File: src/rtl/order_packetizer.sv
// order_packetizer: turns price words from the upstream core into 3-beat
// AXI-Stream order messages (header, price, quantity) when a price crosses
// the buy or sell threshold. A small FIFO absorbs order-link backpressure.
module order_packetizer #(
  parameter int          FIFO_DEPTH = 4,
  parameter logic [7:0]  MAGIC      = 8'hA5
) (
  input  logic        clk,
  input  logic        rst_n,
  input  logic [31:0] s_axis_tdata,
  input  logic        s_axis_tvalid,
  output logic        s_axis_tready,
  output logic [31:0] m_axis_tdata,
  output logic        m_axis_tvalid,
  input  logic        m_axis_tready,
  output logic        m_axis_tlast,
  input  logic        enable,
  input  logic [31:0] buy_threshold,
  input  logic [31:0] sell_threshold,
  input  logic [15:0] order_qty,
  output logic [15:0] order_count,
  output logic [15:0] drop_count,
  output logic        busy
);

  localparam int PTR_W = (FIFO_DEPTH > 1) ? $clog2(FIFO_DEPTH) : 1;
  localparam int CNT_W = $clog2(FIFO_DEPTH + 1);

  typedef enum logic [1:0] {
    IDLE  = 2'd0,
    HDR   = 2'd1,
    PRICE = 2'd2,
    QTY   = 2'd3
  } state_t;

  // FIFO storage and bookkeeping
  logic [31:0]      mem_q [FIFO_DEPTH];
  logic [PTR_W-1:0] wrPtr_q, rdPtr_q;
  logic [CNT_W-1:0] count_q;
  logic             fifoFull, fifoEmpty, push, pop;
  logic [31:0]      fifoHead;

  // FSM and output registers
  state_t      state_q, state_d;
  logic [31:0] price_q, price_d;
  logic [15:0] qty_q, qty_d;
  logic [15:0] seq_q, seq_d;
  logic [15:0] orderCnt_q, orderCnt_d;
  logic [15:0] dropCnt_q, dropCnt_d;
  logic [31:0] tdata_q, tdata_d;
  logic        tvalid_q, tvalid_d;
  logic        tlast_q, tlast_d;
  logic        isBuy, isSell;

  assign fifoFull      = (count_q == CNT_W'(FIFO_DEPTH));
  assign fifoEmpty     = (count_q == '0);
  assign fifoHead      = mem_q[rdPtr_q];
  assign s_axis_tready = !fifoFull;
  // A full FIFO refuses the word even when a pop frees a slot this cycle.
  assign push          = s_axis_tvalid && !fifoFull;

  // BUY takes priority when both thresholds are satisfied.
  assign isBuy  = enable && (fifoHead <= buy_threshold);
  assign isSell = enable && !isBuy && (fifoHead >= sell_threshold);

  // Storage array has no reset; only the pointers and count define validity.
  always_ff @(posedge clk) begin
    if (push) begin
      mem_q[wrPtr_q] <= s_axis_tdata;
    end
  end

  // FIFO pointers and occupancy; simultaneous push and pop leave count unchanged.
  always_ff @(posedge clk or negedge rst_n) begin
    if (!rst_n) begin
      wrPtr_q <= '0;
      rdPtr_q <= '0;
      count_q <= '0;
    end else begin
      if (push) wrPtr_q <= wrPtr_q + PTR_W'(1);
      if (pop)  rdPtr_q <= rdPtr_q + PTR_W'(1);
      case ({push, pop})
        2'b10:   count_q <= count_q + CNT_W'(1);
        2'b01:   count_q <= count_q - CNT_W'(1);
        default: count_q <= count_q;
      endcase
    end
  end

  // Next-state logic: classify on pop, then walk header/price/qty beats.
  always_comb begin
    state_d    = state_q;
    price_d    = price_q;
    qty_d      = qty_q;
    seq_d      = seq_q;
    orderCnt_d = orderCnt_q;
    dropCnt_d  = dropCnt_q;
    tdata_d    = tdata_q;
    tvalid_d   = tvalid_q;
    tlast_d    = tlast_q;
    pop        = 1'b0;
    case (state_q)
      IDLE: begin
        if (!fifoEmpty) begin
          pop     = 1'b1;
          price_d = fifoHead;
          qty_d   = order_qty;
          if (isBuy || isSell) begin
            state_d  = HDR;
            tvalid_d = 1'b1;
            tlast_d  = 1'b0;
            tdata_d  = {MAGIC, 7'b0, isSell, seq_q};
          end else if (dropCnt_q != 16'hFFFF) begin
            dropCnt_d = dropCnt_q + 16'd1;
          end
        end
      end
      HDR: begin
        if (m_axis_tready) begin
          state_d = PRICE;
          tdata_d = price_q;
        end
      end
      PRICE: begin
        if (m_axis_tready) begin
          state_d = QTY;
          tdata_d = {16'h0, qty_q};
          tlast_d = 1'b1;
        end
      end
      QTY: begin
        if (m_axis_tready) begin
          state_d  = IDLE;
          tvalid_d = 1'b0;
          tlast_d  = 1'b0;
          tdata_d  = '0;
          seq_d    = seq_q + 16'd1;
          if (orderCnt_q != 16'hFFFF) begin
            orderCnt_d = orderCnt_q + 16'd1;
          end
        end
      end
      default: state_d = IDLE;
    endcase
  end

  // State, latched order fields, counters and registered stream outputs.
  always_ff @(posedge clk or negedge rst_n) begin
    if (!rst_n) begin
      state_q    <= IDLE;
      price_q    <= '0;
      qty_q      <= '0;
      seq_q      <= '0;
      orderCnt_q <= '0;
      dropCnt_q  <= '0;
      tdata_q    <= '0;
      tvalid_q   <= 1'b0;
      tlast_q    <= 1'b0;
    end else begin
      state_q    <= state_d;
      price_q    <= price_d;
      qty_q      <= qty_d;
      seq_q      <= seq_d;
      orderCnt_q <= orderCnt_d;
      dropCnt_q  <= dropCnt_d;
      tdata_q    <= tdata_d;
      tvalid_q   <= tvalid_d;
      tlast_q    <= tlast_d;
    end
  end

  assign m_axis_tdata  = tdata_q;
  assign m_axis_tvalid = tvalid_q;
  assign m_axis_tlast  = tlast_q;
  assign order_count   = orderCnt_q;
  assign drop_count    = dropCnt_q;
  assign busy          = (state_q != IDLE) || !fifoEmpty;

endmodule

File: config.mk
export PLATFORM = asap7
export DESIGN_NAME = order_packetizer
export DESIGN_NICKNAME = d
export VERILOG_FILES = /design/src/rtl/order_packetizer.sv
export SDC_FILE = /design/constraint.sdc
export NUM_CORES = 1
export LEC_CHECK = 0
export ABC_CLOCK_PERIOD_IN_PS = 940
export BUFFER_PORTS_ARGS = -buffer_cell BUFx2_ASAP7_75t_R
export CAP_MARGIN = 20
export CORE_UTILIZATION = 35
export CORNER = TC
export CTS_CLUSTER_DIAMETER = 5
export CTS_CLUSTER_SIZE = 10
export DETAILED_ROUTE_END_ITERATION = 12
export GPL_ROUTABILITY_DRIVEN = 1
export GPL_TIMING_DRIVEN = 1
export SLEW_MARGIN = 20
export SYNTH_ARGS = -nofsm -noshare
export SYNTH_HDL_FRONTEND = slang
export SYNTH_SLANG_ARGS = --single-unit
File: constraint.sdc
# times in ps, capacitances in fF
create_clock -name clk -period 940 [get_ports clk]
set_input_delay 94 -clock clk [delete_from_list [all_inputs] [get_ports clk]]
set_output_delay 94 -clock clk [all_outputs]
set_load 1 [all_outputs]
==> results of run 1 <==
## final timing paths
path / endpoint / slack [ps] / cells after the start
max in group asynchronous: qty_q[13]$_DFFE_PN0P_ / 769 / 2
min in group clk: mem_q[1][1]$_DFFE_PP_ / 29 / 2
max reg2reg: m_axis_tdata[31]$_DFFE_PN0P_ / 244 / 13
max: m_axis_tdata[31]$_DFFE_PN0P_ / 244 / 13
min: drop_count[0]$_DFFE_PN0P_ / 13 / 1
min reg2reg: order_count[15]$_DFFE_PN0P_ / 57 / 1
## registers in the layout (all words and copies together) (netlist names)
name	flops
rdPtr_q	2
drop_count	16
seq_q	16
order_count	16
mem_q	128
price_q	32
m_axis_tdata	32
count_q	3
wrPtr_q	2
m_axis_tlast	1
state_q	2
m_axis_tvalid	1
qty_q	16
## worst max-delay path, stage by stage (launching register included)
cell         delay, ps
DFFASRHQNx1         64
BUFx6f              68
NAND2x1             18
OA211x2             43
NOR2x1              33
XNOR2x2             44
OR5x1               47
OR3x1               36
OR4x1               37
OA21x2              35
OA211x2             81
BUFx3               75
NAND2x1             27
OA21x2              25
## power groups by stage
stage,sequential (mW),combinational [mW],clock (mW)
5_1_grt,0.718,1.15,0.525
3_3_place_gp,0.715,1.08,0
2_1_floorplan,0.698,0.969,0
6_report,0.707,1.09,0.507
3_5_place_dp,0.715,1.09,0
4_1_cts,0.709,1.09,0.511
## cell families after synthesis
group	Yosys count
adder cells (fa/ha/maj)	11
buffers and inverters	262
AND/OR/NAND/NOR	483
AO/OA/AOI/OAI	417
flip-flops	267
XOR/XNOR	81
other	1
## routing by layer
metal	track usage (%)	wire length, um	share of wire [%]
M7	0	0	0
M2	18.7	1940	42
M4	2.61	381	8.3
M6	0	0	0
M5	2.76	211	4.6
M3	14.4	2040	45
## Yosys cell counts, types with 11 or more instances
cell         number  area share [%]
OR2x2            17            0.71
AND2x2           72             3.0
AO32x1           11            0.62
DFFHQNx1        128              18
AO211x2          13             1.5
AO21x1          175             7.4
BUFx2            64             2.2
NOR2x1          160             6.7
AND3x1           28             1.2
NAND2x1         125             5.3
INVx1           183             3.8
OA21x2           64             3.1
XOR2x2           23             1.8
XNOR2x2          58             4.5
MAJx2            11            0.69
OA211x2          63             3.5
OR3x1            54             2.3
DFFASRHQNx1     139              25
AOI21x1          22             1.2
OAI21x1          34             1.9
## area by class of cell
cell class                      count  share of cell area (%)
Clock inverter                      6                   0.203
Sequential cell                   267                    36.8
Timing Repair Buffer              198                    6.24
Tie cell                          139                    2.49
Inverter                          184                    3.30
Multi-Input combinational cell    992                    42.4
Tap cell                          180                    2.15
Clock buffer                       63                    6.44
==> flow_summary.ini, run 1 <==
[status]
status = completed

[timing]
fmax_mhz = 1440
holdWs_ps = 13.1
tns_ps = 0
min_period_ps = 696
rsz0062_at_grt = false
finClkSkew_ps = 9.02
maxSlewHeadroom_pct = 19.2
setup_ws_ps = 244
finalCritPeriodShare_pct = 74.1
slew_violations = 0
hold_violations = 0
setup_violations = 0
tightest_slew_ps = 259

[detailed_routing]
wl_per_cell_um = 2.25
via_count = 14000
routed_wl_um = 4570
drtIter0Drc = 370
drc = 0
viasPerCell = 6.92
dr.pass1.iters = 4
ant_nets = 0

[global_route]
grt_pass1_vias = 12900
grt_max_degree = 118
gr-total-overflow = 0
grt_pass1_wl_um = 7000
track_usage_pct = 7.82

[worst_setup_path]
cp.required_ps = 1006
path_max_fanout = 117
setup.worst_path.class = reg2reg
timing.rr.start = rdPtr_q[0]$_DFFE_PN0P_
startpoint = rdPtr_q[0]$_DFFE_PN0P_
cp_data_arrival_time_ps = 763
worstSetupStartpointType = flop
cp-end-kind = flop

[place]
dpl.hpwl_um = 3330
place_congestion = 0.566
dpl.cell_count = 1958
place_area_um2 = 228
pre_cts_ws_ps = 249
port_buffers = 184

[die]
start_util_pct = 35.2
core_um2 = 592
dieArea_um2 = 696
rows = 90
ios = 185
die_x_um = 26.4
die_h_um = 26.4

[synth]
synthDistinctLibCells = 44
postSynthCellCount = 1522
synth-xor-area-share_pct = 6.24
synth_adder_area_share_pct = 0.694
syn_area_per_cell_um2 = 0.137
synth_area_um2 = 208
synth_comb_area_leader = compound AO/OA/AOI/OAI gates
ys_seq_elements = 267
synth-compound-area-share_pct = 22.1
synth_warnings = 1
ys_async_sr_fraction_pct = 52.1
ys_seq_area_share_pct = 43.3
synth_ff_type = DFFASRHQNx1
synthSimpleGateAreaFrac_pct = 20.8

[power_and_ir_drop]
leakagePower_nw = 186
p_per_area_mw_per_mm2 = 9420
p_total_mw = 2.31
power_frac_seq_pct = 30.7
pwr-share-clk_pct = 22.0
irDropWorstVdd_v = 0.00278
p_int_mw = 1.49
sw_frac_of_total_pct = 35.3
switchingPower_mw = 0.814
combPwrFrac_pct = 47.3

[clocking]
cts-resized-gates = 0
clock-sinks = 267
root_buffer = BUFx8
post_cts.repair.setup_buffers = 0
clk_latency_ps = 92
cts-buffers-inserted = 39
cts_tree = built
cts.clk_slew.worst_paths_ps = 11
h-tree-depth = 2
ctsLongestPathBuffers = 3
hold_buffers = 0

[finish]
register_area_um2 = 90.0
syn2layout_area_growth_pct = 17.5
final_cells = 2029
layout_common_cells = 190 x BUFx2, 183 x INVx1, 175 x AO21x1
final_cell_area_um2 = 245
utilization_pct = 41.3
fillers = 2961
diodes = 0
drive_gt1_share_pct = 32.8
mostFrequentLayoutCell = BUFx2
multi_input_area_um2 = 104
nNetsFinal = 1938

[worst_hold_path]
hold_path_class = in2async

[run]
maxCapViolCount = 0
Power figures use the tool's default switching activity.
==> inputs of run 2 (changes only) <==
ABC_CLOCK_PERIOD_IN_PS = 580   (was 940)
clock period = 580 ps   (was 940 ps; I/O delays follow)
==> run 2 against run 1 <==
  * Flip-flop and latch count did not move
  * Clock-buffer cell count rose by 3
  * Via count rose by 2.1%
  * Setup slack got worse by 230 ps
  * Combinational power rose by 64%
  * Maximum frequency rose by 23%
  * Utilization rose by 1.7 points
  * Global-route usage rose by 0.17 points
  * Die area did not move
  * Largest power group unchanged
==> flow_summary.ini, run 2 (synthesis gave the netlist of run 1 again) <==
[global_route]
track_usage_pct = 7.99
grt_pass1_vias = 13400
gr-total-overflow = 0
grt_pass1_wl_um = 7150
grt_max_degree = 78

[timing]
rsz0062_at_grt = false
setup_violations = 0
setup_ws_ps = 13.9
slew_violations = 0
min_period_ps = 566
finalCritPeriodShare_pct = 97.6
tightest_slew_ps = 253
hold_violations = 0
finClkSkew_ps = 12.2
maxSlewHeadroom_pct = 21.0
tns_ps = 0
fmax_mhz = 1770

[finish]
nNetsFinal = 2019
syn2layout_area_growth_pct = 22.3
drive_gt1_share_pct = 35.9
final_cell_area_um2 = 254
mostFrequentLayoutCell = BUFx2
layout_common_cells = 251 x BUFx2, 183 x INVx1, 175 x AO21x1
largest_reg_flops = 128
final_cells = 2118
diodes = 0
top_register = mem_q

[worst_setup_path]
cp-end-kind = flop
worstSetupStartpointType = flop
critPathTopFamily = compound AO/OA/AOI/OAI gates
cp.required_ps = 649
path_max_fanout = 58
cp_slowest_stage_delay_ps = 63
cp_common_cell = OA211x2
cp_cell_sequence = BUFx6f, BUFx10, NAND2x1, OA211x2, NOR2x1, XOR2x2, AND5x1, NAND3x1, OA211x2, AO211x2, OA211x2, BUFx6f, NAND2x1, OA21x2
crit_buf_inv = 3
setup.worst_path.class = reg2reg
cp_data_arrival_time_ps = 635
slowest_stage = DFFASRHQNx1

[detailed_routing]
ant_nets = 0
viasPerCell = 6.77
drtIter0Drc = 304
dr.pass1.iters = 4
via_count = 14300
drc = 0
wl_per_cell_um = 2.18
routed_wl_um = 4610

[die]
start_util_pct = 35.2
core_um2 = 592
rows = 90
ios = 185
dieArea_um2 = 696
die_h_um = 26.4
die_x_um = 26.4

[worst_hold_path]
hold_path_class = in2reg

[place]
place_congestion = 0.585
dpl.hpwl_um = 3400
port_buffers = 184
pre_cts_ws_ps = 34.6
place_area_um2 = 229
dpl.cell_count = 1971

[power_and_ir_drop]
p_total_mw = 3.89
p_per_area_mw_per_mm2 = 15300
leakagePower_nw = 196
irDropWorstVdd_v = 0.00400

[status]
status = completed

[clocking]
post_cts.repair.setup_buffers = 0
cts_tree = built
h-tree-depth = 2
cts.clk_slew.worst_paths_ps = 11
clock-sinks = 267
cts-buffers-inserted = 46
root_buffer = BUFx8
ctsLongestPathBuffers = 3
clk_latency_ps = 98

[run]
maxCapViolCount = 0
run 2: changes by cell type in the layout (fill, tap and decap cells not counted), moves of 2 or more:
| cell | previous run | this run |
|---|---|---|
| INVx5 | 1 | 4 |
| BUFx3 | 10 | 18 |
| BUFx8 | 9 | 7 |
| INVx4 | 2 | 4 |
| BUFx24 | 1 | 4 |
| BUFx6f | 2 | 6 |
| BUFx2 | 190 | 251 |
| BUFx16f | 38 | 42 |
| CKINVDCx5p33 | 0 | 4 |
run 2: timing repair:
item,in CTS,in global routing
hold buffers,61,1
hold endpoints to repair,148,32
gates resized for setup,0,0
run 2: per-stage QoR:
step / hold slack (ps) / utilization [%]
floorplan: 36.8 / -
global placement: 57.3 / 38.7
detailed placement: 58.2 / 38.7
CTS: 0.0864 / 42.9
global route: 0.629 / 43.0
finish: 6.11 / 43.0
run 2: layout make-up:
type	count	area (um2)
clock buffer	66	17.7
clock inverter	18	2.60
fill	2967	337
inverter	184	8.06
multi-input combinational	992	104
sequential	267	90.0
tap	180	5.25
tie	139	6.08
timing repair buffer	272	21.1
run 2: path summary, 6_finish.rpt:
kind | from | to | slack [ps] | cells after the start
hold / removal | s_axis_tdata[30] | mem_q[1][30]$_DFFE_PP_ | 6 | 3
max in group asynchronous | rst_n | price_q[7]$_DFFE_PN0P_ | 462 | 4
min in group asynchronous | rst_n | drop_count[5]$_DFFE_PN0P_ | 7 | 3
setup / recovery | rdPtr_q[0]$_DFFE_PN0P_ | m_axis_tdata[5]$_DFFE_PN0P_ | 14 | 14
setup reg to reg | rdPtr_q[0]$_DFFE_PN0P_ | m_axis_tdata[5]$_DFFE_PN0P_ | 14 | 14
hold reg to reg | m_axis_tvalid$_DFFE_PN0P_ | m_axis_tvalid$_DFFE_PN0P_ | 58 | 1
run 2: layer usage:
| layer | part of all wire (%) | vias up | routed length (um) | track usage, % |
|---|---|---|---|---|
| M1 | - | 5670 | - | - |
| M2 | 42 | 7853 | 1940 | 19.2 |
| M3 | 45 | 637 | 2090 | 15.1 |
| M4 | 8.3 | 175 | 384 | 2.42 |
| M5 | 4.4 | 0 | 201 | 2.60 |
| M6 | 0 | 0 | 0 | 0 |
| M7 | 0 | - | 0 | 0 |
run 2: where the power goes:
group / switching [mW] / internal, mW / total [mW] / leakage [nW]
registers: 0.182 / 0.958 / 1.14 / 54.5
clock network: 0.302 / 0.652 / 0.954 / 29.6
logic: 0.881 / 0.911 / 1.79 / 112
total: 1.37 / 2.52 / 3.89 / 196
run 2: worst register-to-register path: cells and delay by family (launching register included):
kind / cells / stage delay (ps)
AO/OA/AOI/OAI: 5 / 155
AND/OR/NAND/NOR: 5 / 185
buffers and inverters: 3 / 92
XOR/XNOR: 1 / 47
flip-flops: 1 / 63
==> inputs of run 3 (changes only) <==
CTS_BUF_LIST = BUFx4_ASAP7_75t_R BUFx8_ASAP7_75t_R BUFx16f_ASAP7_75t_R   (was default)
SETUP_SLACK_MARGIN = 30.0   (was default)
==> run 3 against run 2 <==
  * Die area is the same
  * Sequential power hardly changed
  * Register-to-register slack lost 6 ps
  * Power rose by 0.87%
  * Critical path depth decreased by 1
  * First-iteration DRC count unchanged
  * Clock power decreased by 2.9%
  * Final area up 0.72%
  * Worst hold slack lost 0.065 ps
  * Largest power group unchanged
==> flow_summary.ini, run 3 (synthesis gave the netlist of run 1 again) <==
[status]
status = completed

[power_and_ir_drop]
irDropWorstVdd_v = 0.00405
p_total_mw = 3.92
leakagePower_nw = 198
p_int_mw = 2.53
p_per_area_mw_per_mm2 = 15300
sw_frac_of_total_pct = 35.4
switchingPower_mw = 1.39
combPwrFrac_pct = 47.2
power_frac_seq_pct = 29.2
pwr-share-clk_pct = 23.6

[detailed_routing]
routed_wl_um = 4680
drc = 0
wl_m3_um = 2110
drtIter0Drc = 304
via_count = 14400
ant_nets = 0
dr.pass1.iters = 4
wl_m4_um = 404
wl_per_cell_um = 2.20
viasPerCell = 6.78
m2_length_um = 1960
highest_layer = M5

[place]
place_congestion = 0.585
dpl.cell_count = 1971
dpl.hpwl_um = 3400
port_buffers = 184
place_area_um2 = 229
pre_cts_ws_ps = 34.6

[global_route]
grt_max_degree = 78
gr-total-overflow = 0
track_usage_pct = 7.98
grt_pass1_wl_um = 7140
grt_pass1_vias = 13400

[clocking]
root_buffer = BUFx8
h-tree-depth = 2
cts-buffers-inserted = 46
clk_latency_ps = 98
cts_tree = built
clock-sinks = 267
cts.clk_slew.worst_paths_ps = 11
ctsLongestPathBuffers = 3

[finish]
drive_gt1_share_pct = 37.0
utilization_pct = 43.3
final_cell_area_um2 = 256
register_area_um2 = 90.0
mostFrequentLayoutCell = BUFx2
multi_input_area_um2 = 105
syn2layout_area_growth_pct = 23.1
top_register = mem_q
fillers = 2965
layout_common_cells = 244 x BUFx2, 183 x INVx1, 173 x AO21x1
final_cells = 2127
diodes = 0
nNetsFinal = 2028
largest_reg_flops = 128

[worst_hold_path]
hold_path_class = in2reg
hold-path-cell-count = 3
hold_start = s_axis_tdata[13]
whs_endpoint = mem_q[1][13]$_DFFE_PP_

[timing]
finalCritPeriodShare_pct = 98.7
slew_violations = 0
setup_violations = 0
tightest_slew_ps = 255
fmax_mhz = 1750
rsz0062_at_grt = true
min_period_ps = 572
holdWs_ps = 6.04
finClkSkew_ps = 12.0
tns_ps = 0
hold_violations = 0
setup_ws_ps = 7.71
maxSlewHeadroom_pct = 20.3

[die]
rows = 90
ios = 185
die_x_um = 26.4
core_um2 = 592
start_util_pct = 35.2
die_h_um = 26.4
dieArea_um2 = 696

[worst_setup_path]
cp-end-kind = flop
cp_data_arrival_time_ps = 643
setup.worst_path.class = reg2reg
worstSetupStartpointType = flop
ff2ff_path_depth = 13
path_max_fanout = 58
rrSetupSlack_ps = 8
timing.rr.start = rdPtr_q[0]$_DFFE_PN0P_
reg2reg_to = m_axis_tdata[13]$_DFFE_PN0P_
cp.required_ps = 650

[run]
maxCapViolCount = 0
-- run 3: changes by cell type in the layout (fill, tap and decap cells not counted), moves of 7 or more --
cell	before	now
BUFx2	251	244
NAND2x1	125	118
NOR2x1	160	153
NAND2x2	0	7
NOR2x2	0	7
-- run 3: worst max path at each step --
stage,from,to,slack [ps],cells past startpoint
floorplan,rdPtr_q[1]$_DFFE_PN0P_,m_axis_tdata[13]$_DFFE_PN0P_,62,14
global placement,rdPtr_q[0]$_DFFE_PN0P_,m_axis_tdata[31]$_DFFE_PN0P_,39,13
detailed placement,rdPtr_q[0]$_DFFE_PN0P_,m_axis_tdata[0]$_DFFE_PN0P_,35,13
CTS,rdPtr_q[0]$_DFFE_PN0P_,m_axis_tdata[0]$_DFFE_PN0P_,31,13
global route,rdPtr_q[0]$_DFFE_PN0P_,m_axis_tdata[8]$_DFFE_PN0P_,13,14
finish,rdPtr_q[0]$_DFFE_PN0P_,m_axis_tdata[13]$_DFFE_PN0P_,8,13
-- run 3: power by group through the flow --
stage          clock network, mW  registers [mW]  logic [mW]
3_3_place_gp                   0            1.15        1.77
2_1_floorplan                  0            1.13        1.57
3_5_place_dp                   0            1.15        1.79
4_1_cts                    0.936            1.14        1.80
5_1_grt                    0.960            1.16        1.95
6_report                   0.926            1.14        1.85
-- run 3: per-layer routing --
layer,vias up,track usage [%]
M1,5691,-
M3,675,15.1
M5,0,2.61
M4,172,2.42
M6,0,0
M7,-,0
M2,7875,19.2
-- run 3: final cells by class --
| class | instances | area share, % |
|---|---|---|
| repair buffers | 280 | 8.70 |
| flip-flops and latches | 267 | 35.1 |
| clock buffers | 62 | 6.59 |
| multi-input cells | 993 | 40.9 |
| tie cells | 139 | 2.37 |
| inverters | 184 | 3.15 |
| clock inverters | 22 | 1.10 |
| well taps | 180 | 2.05 |
-- run 3: timing repair --
item,4_1_cts,5_1_grt
endpoints found under the hold margin,148,32
setup buffers,0,7
pin swaps,0,7
hold buffers,60,1
gates cloned,0,3
setup endpoints to repair,16,46
resized for setup,1,30
-- run 3: critical path, stage by stage, from the launching register on --
cell and delay (ps):
DFFASRHQNx1 78, BUFx6f 34, BUFx16f 26, OA211x2 64
OA21x2 33, AO21x1 24, AO222x2 44, AO31x2 23
AO211x2 27, AO211x2 24, OA211x2 44, BUFx12f 26
NAND2x1 22, OA21x2 24
